This run uses the IHP SG13G2 PDK with a modified .lib file. The gates' delay, capacitance and power values were changed, so the results differ from those of the original IHP SG13G2. The other PDK files (.lef, .gds, wire RC) are unchanged.

`config.mk`:
```
export PLATFORM = ihp-sg13g2
export DESIGN_NAME = lifo_stack
export DESIGN_NICKNAME = d
export VERILOG_FILES = /design/src/rtl/lifo_stack.sv
export SDC_FILE = /design/constraint.sdc
export NUM_CORES = 1
export LEC_CHECK = 0
export BUFFER_PORTS_ARGS = -buffer_cell sg13g2_buf_2
export CORE_MARGIN = 20
export CORE_UTILIZATION = 33
export CTS_CLUSTER_DIAMETER = 60
export DETAILED_ROUTE_END_ITERATION = 16
export HOLD_SLACK_MARGIN = 0.02
export LIB_FILES = /design/modified/sg13g2_stdcell_typ_1p20V_25C.lib
export SLEW_MARGIN = 20
export SYNTH_ARGS = -nofsm -noshare
export SYNTH_HDL_FRONTEND = slang
export SYNTH_SLANG_ARGS = --single-unit
```
`constraint.sdc`:
```
create_clock -name clk -period 2.55 [get_ports clk]
set_input_delay 0.51 -clock clk [delete_from_list [all_inputs] [get_ports clk]]
set_output_delay 0.51 -clock clk [all_outputs]
set_load 0.01 [all_outputs]
```
`src/rtl/lifo_stack.sv`:
```
// lifo_stack: parameterised LIFO stack for the core's return-address and
// operand stack.
//
// Parameters
//   WIDTH  data word width in bits
//   DEPTH  log2 of the entry count; the stack holds 2**DEPTH words (DEPTH >= 1)
//
// Ports
//   clk        rising-edge clock
//   reset      asynchronous, active-low reset of count and error flags
//   en         operation enable; push/pop are ignored while low
//   push       push d, or replace the top entry when pop is also high
//   pop        discard the top entry
//   d          data to push or replace with
//   clr_err    clears the sticky overflow/underflow flags (honoured even when en=0)
//   q          top entry, 0 when empty
//   q_next     entry below the top, 0 when fewer than two entries
//   count      number of valid entries, 0..2**DEPTH
//   empty      count == 0
//   full       count == 2**DEPTH
//   overflow   sticky: push attempted while full
//   underflow  sticky: pop attempted while empty
module lifo_stack #(
  parameter int WIDTH = 32,
  parameter int DEPTH = 3
) (
  input  logic             clk,
  input  logic             reset,
  input  logic             en,
  input  logic             push,
  input  logic             pop,
  input  logic [WIDTH-1:0] d,
  input  logic             clr_err,
  output logic [WIDTH-1:0] q,
  output logic [WIDTH-1:0] q_next,
  output logic [DEPTH:0]   count,
  output logic             empty,
  output logic             full,
  output logic             overflow,
  output logic             underflow
);

  localparam int             ENTRIES = 2 ** DEPTH;
  localparam logic [DEPTH:0] CNT_MAX = (DEPTH + 1)'(ENTRIES);
  localparam logic [DEPTH:0] CNT_TWO = (DEPTH + 1)'(2);

  logic [WIDTH-1:0] mem [ENTRIES];

  logic [DEPTH-1:0] top_idx;
  logic [DEPTH-1:0] next_idx;
  logic [DEPTH-1:0] wr_idx;

  logic do_push;
  logic do_pop;
  logic do_replace;
  logic push_on_empty;
  logic wr_en;
  logic ovf_evt;
  logic udf_evt;

  // Index arithmetic is done modulo 2**DEPTH: when the stack is full the
  // low DEPTH bits of count are zero, so count-1 wraps to the last slot,
  // which is exactly the top entry.
  assign top_idx  = count[DEPTH-1:0] - DEPTH'(1);
  assign next_idx = count[DEPTH-1:0] - DEPTH'(2);

  assign empty = (count == '0);
  assign full  = (count == CNT_MAX);

  assign q      = empty             ? '0 : mem[top_idx];
  assign q_next = (count < CNT_TWO) ? '0 : mem[next_idx];

  // Operation decode. A push+pop on an empty stack degenerates into a plain
  // push; on a non-empty stack it overwrites the top and can never overflow.
  assign do_push       = en &  push & ~pop & ~full;
  assign do_pop        = en & ~push &  pop & ~empty;
  assign do_replace    = en &  push &  pop & ~empty;
  assign push_on_empty = en &  push &  pop &  empty;
  assign ovf_evt       = en &  push & ~pop &  full;
  assign udf_evt       = en & ~push &  pop &  empty;

  assign wr_en  = do_push | do_replace | push_on_empty;
  assign wr_idx = do_replace ? top_idx : count[DEPTH-1:0];

  // Control state: occupancy and sticky error flags. A same-cycle error
  // takes priority over clr_err so no event is lost.
  always_ff @(posedge clk or negedge reset) begin
    if (!reset) begin
      count     <= '0;
      overflow  <= 1'b0;
      underflow <= 1'b0;
    end else begin
      if (do_push | push_on_empty) begin
        count <= count + (DEPTH + 1)'(1);
      end else if (do_pop) begin
        count <= count - (DEPTH + 1)'(1);
      end

      if (ovf_evt) begin
        overflow <= 1'b1;
      end else if (clr_err) begin
        overflow <= 1'b0;
      end

      if (udf_evt) begin
        underflow <= 1'b1;
      end else if (clr_err) begin
        underflow <= 1'b0;
      end
    end
  end

  // Storage: not reset, contents beyond count are masked. Writes are gated
  // by reset so an edge arriving while reset is held cannot leave stale data.
  always_ff @(posedge clk) begin
    if (reset && wr_en) begin
      mem[wr_idx] <= d;
    end
  end

endmodule

```
`ihp-sg13g2_excerpts/config.mk`:
```
# From ihp-sg13g2/config.mk (excerpt)
# The design's config.mk overrides what is set with ?=.
export DONT_USE_CELLS += \
sg13g2_lgcp_1 \
sg13g2_sighold \
sg13g2_slgcp_1 \
sg13g2_dfrbp_2
export CORE_MARGIN ?= 17.5
export PLACE_DENSITY ?= 0.65
export MIN_ROUTING_LAYER    ?= Metal2
export MAX_ROUTING_LAYER    ?= Metal5
```
`ihp-sg13g2_excerpts/tech.lef`:
```
# From ihp-sg13g2/lef/sg13g2_tech.lef (excerpt)
LAYER Metal1
  TYPE ROUTING ;
  DIRECTION HORIZONTAL ;
  PITCH 0.42 ;
  WIDTH 0.16 ;
END Metal1
LAYER Metal2
  TYPE ROUTING ;
  DIRECTION VERTICAL ;
  PITCH 0.48 ;
  WIDTH 0.20 ;
END Metal2
LAYER Metal3
  TYPE ROUTING ;
  DIRECTION HORIZONTAL ;
  PITCH 0.42 ;
  WIDTH 0.20 ;
END Metal3
LAYER Metal4
  TYPE ROUTING ;
  DIRECTION VERTICAL ;
  PITCH 0.48 ;
  WIDTH 0.20 ;
END Metal4
LAYER Metal5
  TYPE ROUTING ;
  DIRECTION HORIZONTAL ;
  PITCH 0.42 ;
  WIDTH 0.20 ;
END Metal5
# From ihp-sg13g2/lef/sg13g2_stdcell.lef (excerpt)
SITE CoreSite
  CLASS CORE ;
  SIZE 0.48 BY 3.78 ;
END CoreSite
```
`ihp-sg13g2_excerpts/setRC.tcl`:
```
# From ihp-sg13g2/setRC.tcl (excerpt)
# kohm/um and pF/um, for estimates until the routed wires are extracted.
set_layer_rc -layer Metal2 -resistance 2.53519E-03 -capacitance 1.69121E-04
set_layer_rc -layer Metal3 -resistance 1.54329E-03 -capacitance 1.82832E-04
set_layer_rc -layer Metal4 -resistance 6.31424E-04 -capacitance 1.66454E-04
set_layer_rc -layer Metal5 -resistance 6.84051E-04 -capacitance 8.57431E-05
set_wire_rc -signal -resistance 2.07259E-03 -capacitance 1.73072E-04
set_wire_rc -clock -resistance 2.48603E-03 -capacitance 1.44812E-04
```
`ihp-sg13g2_excerpts/modified/cells.lib`:
```
/* Modified .lib (not the original IHP SG13G2 values) */
/* Excerpt of the modified library that the flow read. Cells: for some kinds of gate, the type with
   the most instances after synthesis. It also covers part of the worst setup path after synthesis.
   Delay tables are given for some arcs of that path, cut to the rows and columns near its slews and
   loads. Of an arc's conditions, only those that set its delay on the path are kept. The other
   tables are samples, cut to their first index points. Other cells, attributes and tables are
   omitted. */
/* /design/modified/sg13g2_stdcell_typ_1p20V_25C.lib (modified) */
library (sg13g2_stdcell_typ_1p20V_25C) {
  delay_model : table_lookup;
  capacitive_load_unit (1,pf);
  leakage_power_unit : "1pW";
  time_unit : "1ns";
  voltage_unit : "1V";
  nom_voltage : 1.2;
  power_lut_template (POWER_7x7ds1) {
    variable_1 : input_transition_time;
    variable_2 : total_output_net_capacitance;
  }
  lu_table_template (TIMING_DELAY_7x7ds1) {
    variable_1 : input_net_transition;
    variable_2 : total_output_net_capacitance;
  }
  power_lut_template (passive_POWER_7x1ds1) {
    variable_1 : input_transition_time;
  }
  cell (sg13g2_a21oi_1) {
    area : 9.072;
    cell_leakage_power : 198.045;
    pin (Y) {
      direction : "output";
      function : "!((A1*A2)+B1)";
      max_capacitance : 0.3;
      timing () {
        related_pin : "A2";
        timing_sense : negative_unate;
        timing_type : combinational;
        cell_rise (TIMING_DELAY_7x7ds1) {
          index_1 ("0.0186, 0.0966");
          index_2 ("0.001, 0.0234, 0.039");
          values ( \
            "0.0582422, 0.197638, 0.293406", \
            "0.088112, 0.232815, 0.328732" \
          );
        }
      }
    }
    pin (A1) {
      direction : "input";
      capacitance : 0.00256183;
    }
    pin (A2) {
      direction : "input";
      capacitance : 0.00259207;
    }
    pin (B1) {
      direction : "input";
      capacitance : 0.00244655;
    }
  }
  cell (sg13g2_and2_1) {
    area : 9.072;
    cell_leakage_power : 192.654;
    pin (X) {
      direction : "output";
      function : "(A*B)";
      max_capacitance : 0.3;
      timing () {
        related_pin : "A";
        timing_sense : positive_unate;
        timing_type : combinational;
        cell_rise (TIMING_DELAY_7x7ds1) {
          index_1 ("0.0186, 0.0966");
          index_2 ("0.001, 0.0234, 0.039");
          values ( \
            "0.0636456, 0.129679, 0.171634", \
            "0.0945477, 0.161515, 0.203397" \
          );
        }
      }
    }
    pin (A) {
      direction : "input";
      capacitance : 0.00292394;
    }
    pin (B) {
      direction : "input";
      capacitance : 0.00291654;
    }
  }
  cell (sg13g2_buf_1) {
    area : 7.2576;
    cell_leakage_power : 190.848;
    pin (X) {
      direction : "output";
      function : "A";
      max_capacitance : 0.3;
    }
    pin (A) {
      direction : "input";
      capacitance : 0.00269343;
    }
  }
  cell (sg13g2_buf_2) {
    area : 9.072;
    pin (X) {
      direction : "output";
      function : "A";
      max_capacitance : 0.6;
      timing () {
        related_pin : "A";
        timing_sense : positive_unate;
        timing_type : combinational;
        cell_rise (TIMING_DELAY_7x7ds1) {
          index_1 ("0.0186, 0.0966");
          index_2 ("0.001, 0.0468");
          values ( \
            "0.0852238, 0.191827", \
            "0.142133, 0.250379" \
          );
        }
      }
    }
    pin (A) {
      direction : "input";
      capacitance : 0.00311692;
    }
  }
  cell (sg13g2_buf_4) {
    area : 14.5152;
    pin (X) {
      direction : "output";
      function : "A";
      max_capacitance : 1.2;
      timing () {
        related_pin : "A";
        timing_sense : positive_unate;
        timing_type : combinational;
        cell_rise (TIMING_DELAY_7x7ds1) {
          index_1 ("0.0966, 0.174, 0.3294");
          index_2 ("0.001, 0.0936, 0.156");
          values ( \
            "0.171094, 0.287818, 0.354383", \
            "0.215945, 0.336428, 0.402736", \
            "0.282744, 0.411383, 0.476014" \
          );
        }
      }
    }
    pin (A) {
      direction : "input";
      capacitance : 0.00440556;
    }
  }
  cell (sg13g2_buf_8) {
    area : 23.5872;
    pin (X) {
      direction : "output";
      function : "A";
      max_capacitance : 2.4;
      timing () {
        related_pin : "A";
        timing_sense : positive_unate;
        timing_type : combinational;
        cell_rise (TIMING_DELAY_7x7ds1) {
          index_1 ("0.0186, 0.0966, 0.174, 0.3294");
          index_2 ("0.001, 0.1872");
          values ( \
            "0.084923, 0.195641", \
            "0.142391, 0.254896", \
            "0.17978, 0.295269", \
            "0.233843, 0.356116" \
          );
        }
      }
    }
    pin (A) {
      direction : "input";
      capacitance : 0.0101933;
    }
  }
  cell (sg13g2_dfrbpq_1) {
    area : 48.9888;
    cell_leakage_power : 1123.14;
    pin (Q) {
      direction : "output";
      function : "IQ";
      max_capacitance : 0.3;
      timing () {
        related_pin : "CLK";
        timing_sense : non_unate;
        timing_type : rising_edge;
        cell_rise (TIMING_DELAY_7x7ds1) {
          index_1 ("0.0186, 0.0966");
          index_2 ("0.001, 0.0234, 0.039");
          values ( \
            "0.207895, 0.294669, 0.35228", \
            "0.257864, 0.345404, 0.403168" \
          );
        }
      }
    }
    pin (CLK) {
      direction : "input";
      capacitance : 0.00268659;
      internal_power () {
        rise_power (passive_POWER_7x1ds1) {
          index_1 ("0.0186, 0.0966");
          values ( \
            "0.0079537, 0.00767556" \
          );
        }
      }
    }
    pin (D) {
      direction : "input";
      capacitance : 0.00137703;
    }
    pin (RESET_B) {
      direction : "input";
      capacitance : 0.00493406;
    }
    ff (IQ,IQN) {
      clear : "RESET_B'";
      clocked_on : "CLK";
      next_state : "D";
    }
  }
  cell (sg13g2_inv_1) {
    area : 5.4432;
    cell_leakage_power : 136.087;
    pin (Y) {
      direction : "output";
      function : "!(A)";
      max_capacitance : 0.3;
      timing () {
        related_pin : "A";
        timing_sense : negative_unate;
        timing_type : combinational;
        cell_rise (TIMING_DELAY_7x7ds1) {
          index_1 ("0.0186, 0.0966, 0.174");
          index_2 ("0.001, 0.0234, 0.039");
          values ( \
            "0.0203591, 0.0840479, 0.126856", \
            "0.0394351, 0.126105, 0.170619", \
            "0.0489647, 0.15942, 0.209125" \
          );
        }
      }
    }
    pin (A) {
      direction : "input";
      capacitance : 0.00326889;
    }
  }
  cell (sg13g2_mux2_1) {
    area : 18.144;
    cell_leakage_power : 566.58;
    pin (X) {
      direction : "output";
      function : "(!S*A0)+(S*A1)";
      max_capacitance : 0.3;
      internal_power () {
        related_pin : "S";
        rise_power (POWER_7x7ds1) {
          index_1 ("0.0186, 0.0966, 0.174");
          index_2 ("0.001, 0.0234");
          values ( \
            "0.00599067, 0.00624186", \
            "0.00593038, 0.00616884", \
            "0.00590979, 0.00610152" \
          );
        }
      }
    }
    pin (A0) {
      direction : "input";
      capacitance : 0.00289177;
    }
    pin (A1) {
      direction : "input";
      capacitance : 0.00299999;
    }
    pin (S) {
      direction : "input";
      capacitance : 0.00525232;
    }
  }
  cell (sg13g2_mux4_1) {
    area : 38.1024;
    pin (X) {
      direction : "output";
      function : "(A0*(!S0*!S1))+(A1*(S0*!S1))+(A2*(!S0*S1))+(A3*(S0*S1))";
      max_capacitance : 0.3;
      timing () {
        related_pin : "S0";
        timing_sense : negative_unate;
        timing_type : combinational;
        when : "(A2 * !A3 * S1)";
        cell_fall (TIMING_DELAY_7x7ds1) {
          index_1 ("0.0186, 0.0966, 0.174");
          index_2 ("0.001, 0.0234");
          values ( \
            "0.290304, 0.410911", \
            "0.349298, 0.469694", \
            "0.386931, 0.507196" \
          );
        }
      }
    }
    pin (A0) {
      direction : "input";
      capacitance : 0.0028937;
    }
    pin (A1) {
      direction : "input";
      capacitance : 0.00287013;
    }
    pin (A2) {
      direction : "input";
      capacitance : 0.00289229;
    }
    pin (A3) {
      direction : "input";
      capacitance : 0.00295652;
    }
    pin (S0) {
      direction : "input";
      capacitance : 0.00857873;
    }
    pin (S1) {
      direction : "input";
      capacitance : 0.00521877;
    }
  }
  cell (sg13g2_nand2_1) {
    area : 7.2576;
    cell_leakage_power : 100.745;
    pin (Y) {
      direction : "output";
      function : "!(A*B)";
      max_capacitance : 0.3;
      timing () {
        related_pin : "A";
        timing_sense : negative_unate;
        timing_type : combinational;
        cell_rise (TIMING_DELAY_7x7ds1) {
          index_1 ("0.0186, 0.0966, 0.174");
          index_2 ("0.001, 0.0234");
          values ( \
            "0.0265801, 0.101627", \
            "0.0511356, 0.15153", \
            "0.0633898, 0.19107" \
          );
        }
      }
      internal_power () {
        related_pin : "B";
        rise_power (POWER_7x7ds1) {
          index_1 ("0.0186, 0.0966");
          index_2 ("0.001, 0.0234");
          values ( \
            "0.0015537, 0.00167122", \
            "0.00143219, 0.00156279" \
          );
        }
      }
    }
    pin (A) {
      direction : "input";
      capacitance : 0.00265506;
    }
    pin (B) {
      direction : "input";
      capacitance : 0.00273987;
    }
  }
  cell (sg13g2_nor2_1) {
    area : 7.2576;
    cell_leakage_power : 106.142;
    pin (Y) {
      direction : "output";
      function : "!(A+B)";
      max_capacitance : 0.3;
      timing () {
        related_pin : "B";
        timing_sense : negative_unate;
        timing_type : combinational;
        cell_fall (TIMING_DELAY_7x7ds1) {
          index_1 ("0.0186, 0.0966");
          index_2 ("0.001, 0.0234");
          values ( \
            "0.0359795, 0.120935", \
            "0.0708423, 0.196441" \
          );
        }
      }
    }
    pin (A) {
      direction : "input";
      capacitance : 0.00316231;
    }
    pin (B) {
      direction : "input";
      capacitance : 0.00303582;
    }
  }
  cell (sg13g2_o21ai_1) {
    area : 9.072;
    cell_leakage_power : 292.538;
    pin (Y) {
      direction : "output";
      function : "!((A1+A2)*B1)";
      max_capacitance : 0.3;
      timing () {
        related_pin : "A1";
        timing_sense : negative_unate;
        timing_type : combinational;
        cell_rise (TIMING_DELAY_7x7ds1) {
          index_1 ("0.0186, 0.0966");
          index_2 ("0.001, 0.0234");
          values ( \
            "0.0735256, 0.24599", \
            "0.104883, 0.281635" \
          );
        }
      }
    }
    pin (A1) {
      direction : "input";
      capacitance : 0.00296696;
    }
    pin (A2) {
      direction : "input";
      capacitance : 0.00293973;
    }
    pin (B1) {
      direction : "input";
      capacitance : 0.00282447;
    }
  }
  cell (sg13g2_or2_1) {
    area : 9.072;
    cell_leakage_power : 198.768;
    pin (X) {
      direction : "output";
      function : "(A+B)";
      max_capacitance : 0.3;
      timing () {
        related_pin : "A";
        timing_sense : positive_unate;
        timing_type : combinational;
        cell_rise (TIMING_DELAY_7x7ds1) {
          index_1 ("0.0186, 0.0966");
          index_2 ("0.001, 0.0234, 0.039");
          values ( \
            "0.0665127, 0.144362, 0.195613", \
            "0.110366, 0.188833, 0.240147" \
          );
        }
      }
    }
    pin (A) {
      direction : "input";
      capacitance : 0.00286375;
    }
    pin (B) {
      direction : "input";
      capacitance : 0.00266466;
    }
  }
  cell (sg13g2_tiehi) {
    area : 7.2576;
    cell_leakage_power : 69.0987;
    pin (L_HI) {
      direction : "output";
      function : "1";
    }
  }
  cell (sg13g2_xnor2_1) {
    area : 14.5152;
    cell_leakage_power : 268.778;
    pin (Y) {
      direction : "output";
      function : "!(A^B)";
      max_capacitance : 0.3;
      timing () {
        related_pin : "A";
        timing_sense : non_unate;
        timing_type : combinational;
        cell_rise (TIMING_DELAY_7x7ds1) {
          index_1 ("0.0186, 0.0966, 0.174");
          index_2 ("0.001, 0.0234, 0.039");
          values ( \
            "0.084314, 0.288943, 0.428338", \
            "0.127004, 0.338804, 0.478762", \
            "0.153523, 0.381869, 0.523037" \
          );
        }
      }
    }
    pin (A) {
      direction : "input";
      capacitance : 0.00719589;
    }
    pin (B) {
      direction : "input";
      capacitance : 0.00651304;
    }
  }
}
```
(results with the modified .lib)
## After elaboration in Yosys (flattened, before gate mapping)

Memories as Yosys holds them, arrays and structs flattened.
Index checks and enable logic that the tools add are counted.

| storage, ports and cells | value |
|---|---|
| register bits | 6 |
| bits in writable memories | 256 |
| bits of input ports | 38 |
| output and inout port bits | 72 |
| word-level logic and storage cells | 43 |
| memories | 1 |

| cells by class | value |
|---|---|
| $add $sub $neg | 4 |
| magnitude comparators | 1 |
| equal/unequal tests | 1 |
| mux-type cells | 10 |
| bitwise logic cells | 18 |
| reduce and logical (&&, ||, !) cells | 5 |

Memory list:

| name | words | width | read ports | clocked after memory_dff | wr ports | line | text |
|---|---|---|---|---|---|---|---|
| mem | 8 | 32 | 2 | 0 | 1 | 47 | `logic [WIDTH-1:0] mem [ENTRIES];` |

Operators by type and width:

| operator | count |
|---|---|
| 32-bit 2-to-1 mux | 2 |
| 1-bit bitwise AND | 11 |
| 4-bit 2-to-1 mux | 2 |
| 2-bit nonzero test | 3 |
| 1-bit 2-to-1 mux | 5 |
| 4-bit by 1-bit adder with 4-bit output, second input constant | 1 |
| 4-bit == test, second input constant | 1 |
| 4-bit logical NOT | 1 |
| 4-bit by 2-bit less-than comparator with 1-bit output, second input constant | 1 |
| 1-bit NOT | 4 |
| 4-bit by 1-bit subtractor with 4-bit output, second input constant | 1 |
| 3-bit 2-to-1 mux | 1 |
| 1-bit OR | 3 |
| 3-bit by 1-bit subtractor with 3-bit output, second input constant | 1 |
| 3-bit by 2-bit subtractor with 3-bit output, second input constant | 1 |
| 1-bit logical AND | 1 |

## Longest topological paths before layout

| depth | value |
|---|---|
| depth after elaboration | 8 |
| mapped depth | 10 |

## Worst setup path before layout

No wires, ideal clock.

| path | value |
|---|---|
| path type | flip-flop to output port |
| start point | register count[1] |
| end point | output q[16] |
| arrival time | 1.690 ns |
| setup slack | 0.350 ns |
| cell stages (with the launch flop) | 8 |
| buffers on the path | 4 |
| path through | dfrbpq_1 -> buf_8 -> buf_8 -> buf_2 -> buf_4 -> mux4_1 -> a21oi_1 -> nor2_1 |

| between the ends | value |
|---|---|
| longest elaborated chain between the ends | 3 |
| elaborated cells between the ends (all ways) | 4 |
| those cells by class | add/sub (1); mux (1); reduce/logical (1); memory (1) |

RTL lines:

| what | line | text |
|---|---|---|
| start: declaration | 36 | `output logic [DEPTH:0] count,` |
| start signal: assignment | 94 | `count <= count + (DEPTH + 1)'(1);` |
| start signal: assignment | 96 | `count <= count - (DEPTH + 1)'(1);` |
| 3-bit by 1-bit subtractor with 3-bit output | 64 | `assign top_idx = count[DEPTH-1:0] - DEPTH'(1);` |
| memory 8 x 32 bit | -- |  |
| 32-bit 2-to-1 mux * | 70 | `assign q = empty ? '0 : mem[top_idx];` |
| end: declaration | 34 | `output logic [WIDTH-1:0] q,` |

Mark *: on every way between the ends. The rest lies on a longest branch, timed or not.

## Worst setup path after layout

| path | value |
|---|---|
| start point | register count[1] |
| end point | output q[3] |

The elaborated chain is that of the path after synthesis.

## Cells and area after synthesis, for the excerpt's cell types

Instances and area:

| library cell | count | area (sq um) |
|---|---|---|
| mux2_1 | 307 | 5570.2 |
| dfrbpq_1 | 262 | 12835.1 |
| nand2_1 | 172 | 1248.3 |
| a21oi_1 | 106 | 961.6 |
| buf_1 | 76 | 551.6 |
| o21ai_1 | 73 | 662.3 |
| mux4_1 | 56 | 2133.7 |
| buf_2 | 30 | 272.2 |
| nor2_1 | 27 | 196.0 |
| buf_8 | 16 | 377.4 |
| buf_4 | 16 | 232.2 |
| or2_1 | 9 | 81.6 |
| and2_1 | 8 | 72.6 |
| inv_1 | 8 | 43.5 |
| xnor2_1 | 3 | 43.5 |
| tiehi | 1 | 7.3 |
| other types (20) | 151 | 2002.6 |
| total | 1321 | 27291.7 |

## Cell delays on the worst setup path before layout

No wires, ideal clock.

| launch | value |
|---|---|
| path type | flip-flop to output port |
| clock arrival at the launching flip-flop | 0.0000 ns |

Arc by arc:

| library cell | pins | edges | slew at the input (ns) | fanout | load (pF) | cell delay (ns) | output arrival (ns) |
|---|---|---|---|---|---|---|---|
| dfrbpq_1 | CLK -> Q | rise -> rise | 0.0000 | 2 | 0.0204 | 0.2708 | 0.2708 |
| buf_8 | A -> X | rise -> rise | 0.1217 | 4 | 0.0195 | 0.1658 | 0.4366 |
| buf_8 | A -> X | rise -> rise | 0.0427 | 10 | 0.0484 | 0.1310 | 0.5676 |
| buf_2 | A -> X | rise -> rise | 0.0581 | 10 | 0.0439 | 0.2148 | 0.7824 |
| buf_4 | A -> X | rise -> rise | 0.1502 | 10 | 0.0973 | 0.3254 | 1.1078 |
| mux4_1 | S0 -> X | rise -> fall | 0.1705 | 1 | 0.0026 | 0.3936 | 1.5014 |
| a21oi_1 | A2 -> Y | fall -> rise | 0.0579 | 1 | 0.0031 | 0.0867 | 1.5881 |
| nor2_1 | B -> Y | rise -> fall | 0.0675 | 1 | 0.0100 | 0.1022 | 1.6902 |

| end of the path | value |
|---|---|
| arrival time | 1.6902 ns |
| required time | 2.0400 ns |
| setup slack | 0.3498 ns |

(results with the modified .lib)
==> run metrics <==
DIE AREA=0.107 mm²; peak supply drop=approximately 0.0095 V; register bit total from synthesis=262; commonest non-fill, non-tap cell in the layout=mux2_1; cts bufs inserted=47; cell count after synthesis=~1300; CP bufs+invs=4; Reg clk slew, reported paths=40 ps; sequential share of the synthesized area=0.470; failing checks=setup timing; layout cell share with drive strength beyond 1=0.211; Power Total=20700 µW; Final Worst Setup Slack=-205 ps; Final Max Slew Viols=0; Routed WL=61.8 mm; pins over their fanout limit=0; DRC=0; final period utilization=1.08; Layout Utilization=0.423; PwrDens=601 mW/mm²; port buffer count=between 100 and 150; worst min-delay path class=input port to flop; Starting Density=0.335; Initial DRC Count=676; Core ar.=0.0814 mm²; Hold Fails Final Rpt=0; Die Height=328 µm; R2R Path Start=count[0]; largest net degree at the start of global routing=9; first-pass GRT wire length=approximately 90 mm; Crit. Startpoint=count[1]; root buf cell=buf_16; most frequent cells in the layout=307 x mux2_1, 259 x dfrbpq_1, 256 x tiehi; worst clock skew=between 10 and 15 ps; FMAX=~0.36 GHz; Final ANT Viol Nets=0; Ports=110; Total GRT Usage=0.0729; Synth Flop Type=dfrbpq_1; routed wire length per instance=approximately 34 µm; status=complete, but fails checks; CTS tree=done; worst path required time=2040 ps; vias in the first global route=11800; row cnt=75; Antenna Diode Count=0; DP Cell Count=between 1500 and 2000; initial antenna violation count=0; Area after DPL=0.0304 mm²; die width=328 µm; DRT Pass-1 Iters=5; kind of critical path=flop to output pin; synth unique cells=36; post-DP HPWL=~46 mm; minimum hold slack=359 ps; minimum clock period=2750 ps; leakage power=between 4 and 5 µW; Hold Crit Start=clr_err; area of the mapped netlist=around 0.027 mm²; gpl congestion=around 0.5; via count=11600; CP cell instances=buf_8 -> nor2_2 -> xnor2_1 -> buf_2 -> buf_8 -> nor2_2 -> nor4_2 -> or2_1 -> buf_2; Cell Count, Final, Fillers Out=~1800; share of the synthesized area in the top cell type=0.470; slowest cell on the critical path=dfrbpq_2; clk buf depth=3; Finished Cell Area=between 0.03 and 0.04 mm²; max incr delay on CP=about 270 ps; post-synth top area cell=dfrbpq_1; Worst Tran Pin Value=474 ps; Relative slew margins=0.811; Synth area leaders=dfrbpq_1 47%, mux2_1 20%, mux4_1 7.8%; H-tree Lvls=3; fillers=around 4700; Setup crit end kind=output pin; vias per cell=approximately 6.4; family with the most delay on the worst path=buffers and inverters; synthesized area per cell=around 21 µm²; final setup vio count=50; clock tree sinks=262; worst path arrival time=2240 ps; crit start category=flop; max_cap viols=0; synth warn=1; nets@finish=1838; grt ovf=0; area grow syn2layout=26.1%; RSZ-0062 raised after global routing=yes; tap cells=0; Worst-Skew Late Latency=470 ps; CP Max Fanout=5
-- cell usage after synthesis (9+ instances only) --
cell	n
mux4_1	56
or2_1	9
mux2_1	307
dfrbpq_1	262
a221oi_1	29
buf_4	16
nand2b_1	20
nand2_1	172
o21ai_1	73
a22oi_1	14
nand3_1	34
a21oi_1	106
buf_2	30
nor2_1	27
nor3_1	11
buf_16	10
buf_1	76
buf_8	16
-- sequential cells by signal, summed over array words and instances, names as in the netlist --
name / count
overflow: 1
count: 4
mem: 256
underflow: 1
-- where the power goes --
part / switching, µW / internal [µW]
registers: 1020 / 5910
logic: 4130 / 4660
clock network: 1480 / 3480
total: 6630 / 14100
-- worst min-delay path: cells and delay by family --
family | cells | cell delay [ps]
AND/OR/NAND/NOR | 1 | 100
buffers and inverters | 1 | 110
AO/OA/AOI/OAI | 1 | 40
-- stage by stage --
stage / setup WS [ps] / TNS (ps)
after floorplan: 350 / 0
after global placement: 15.4 / 0
after detailed placement: -72.6 / -676
after CTS: -232 / -9340
after global routing: -373 / -14270
final: -205 / -4360
-- per-layer routing --
metal | vias to the layer above | wire [µm] | global-route usage
Metal5 | - | 27 | 0
Metal4 | 5 | 2610 | 0.00206
Metal3 | 417 | 26600 | 0.114
Metal2 | 5468 | 32600 | 0.182
Metal1 | 5739 | - | -
-- logic make-up (layout without fill, tap and decap cells) --
group,Yosys count,after routing,share of synthesized area
XOR/XNOR,4,4,0.00213
multiplexers,363,363,0.282
flip-flops,262,262,0.470
AO/OA/AOI/OAI,225,225,0.0820
buffers and inverters,158,397,0.0714
other,1,256,0.000266
AND/OR/NAND/NOR,308,308,0.0917
-- final cells by class --
class	instances	area [µm²]	share of cell area
timing repair buffer	323	4450	0.129
clock inverter	5	39.9	0.00116
clock buffer	59	2390	0.0695
inverter	10	79.8	0.00232
multi-input combinational	900	12700	0.370
sequential	262	12800	0.373
tie	256	1860	0.0540
-- worst paths after layout --
kind | depth (start not counted) | slack, ps | end
worst max register to register | 9 | 80 | mem[5][10]
worst max-delay path | 9 | -200 | q[3]
worst min-delay path | 3 | 360 | underflow
max in group asynchronous | 2 | 1770 | underflow
worst min register to register | 2 | 450 | overflow
min in group asynchronous | 2 | 750 | count[2]
-- timing repair --
| item | in CTS | in global routing |
|---|---|---|
| gates resized for setup | 140 | 86 |
| setup buffers | 9 | 11 |
| endpoints found under the setup margin | 67 | 155 |
| hold buffers | 0 | 0 |
| pin swaps | 19 | 18 |
(Power assumes the default switching activity.)
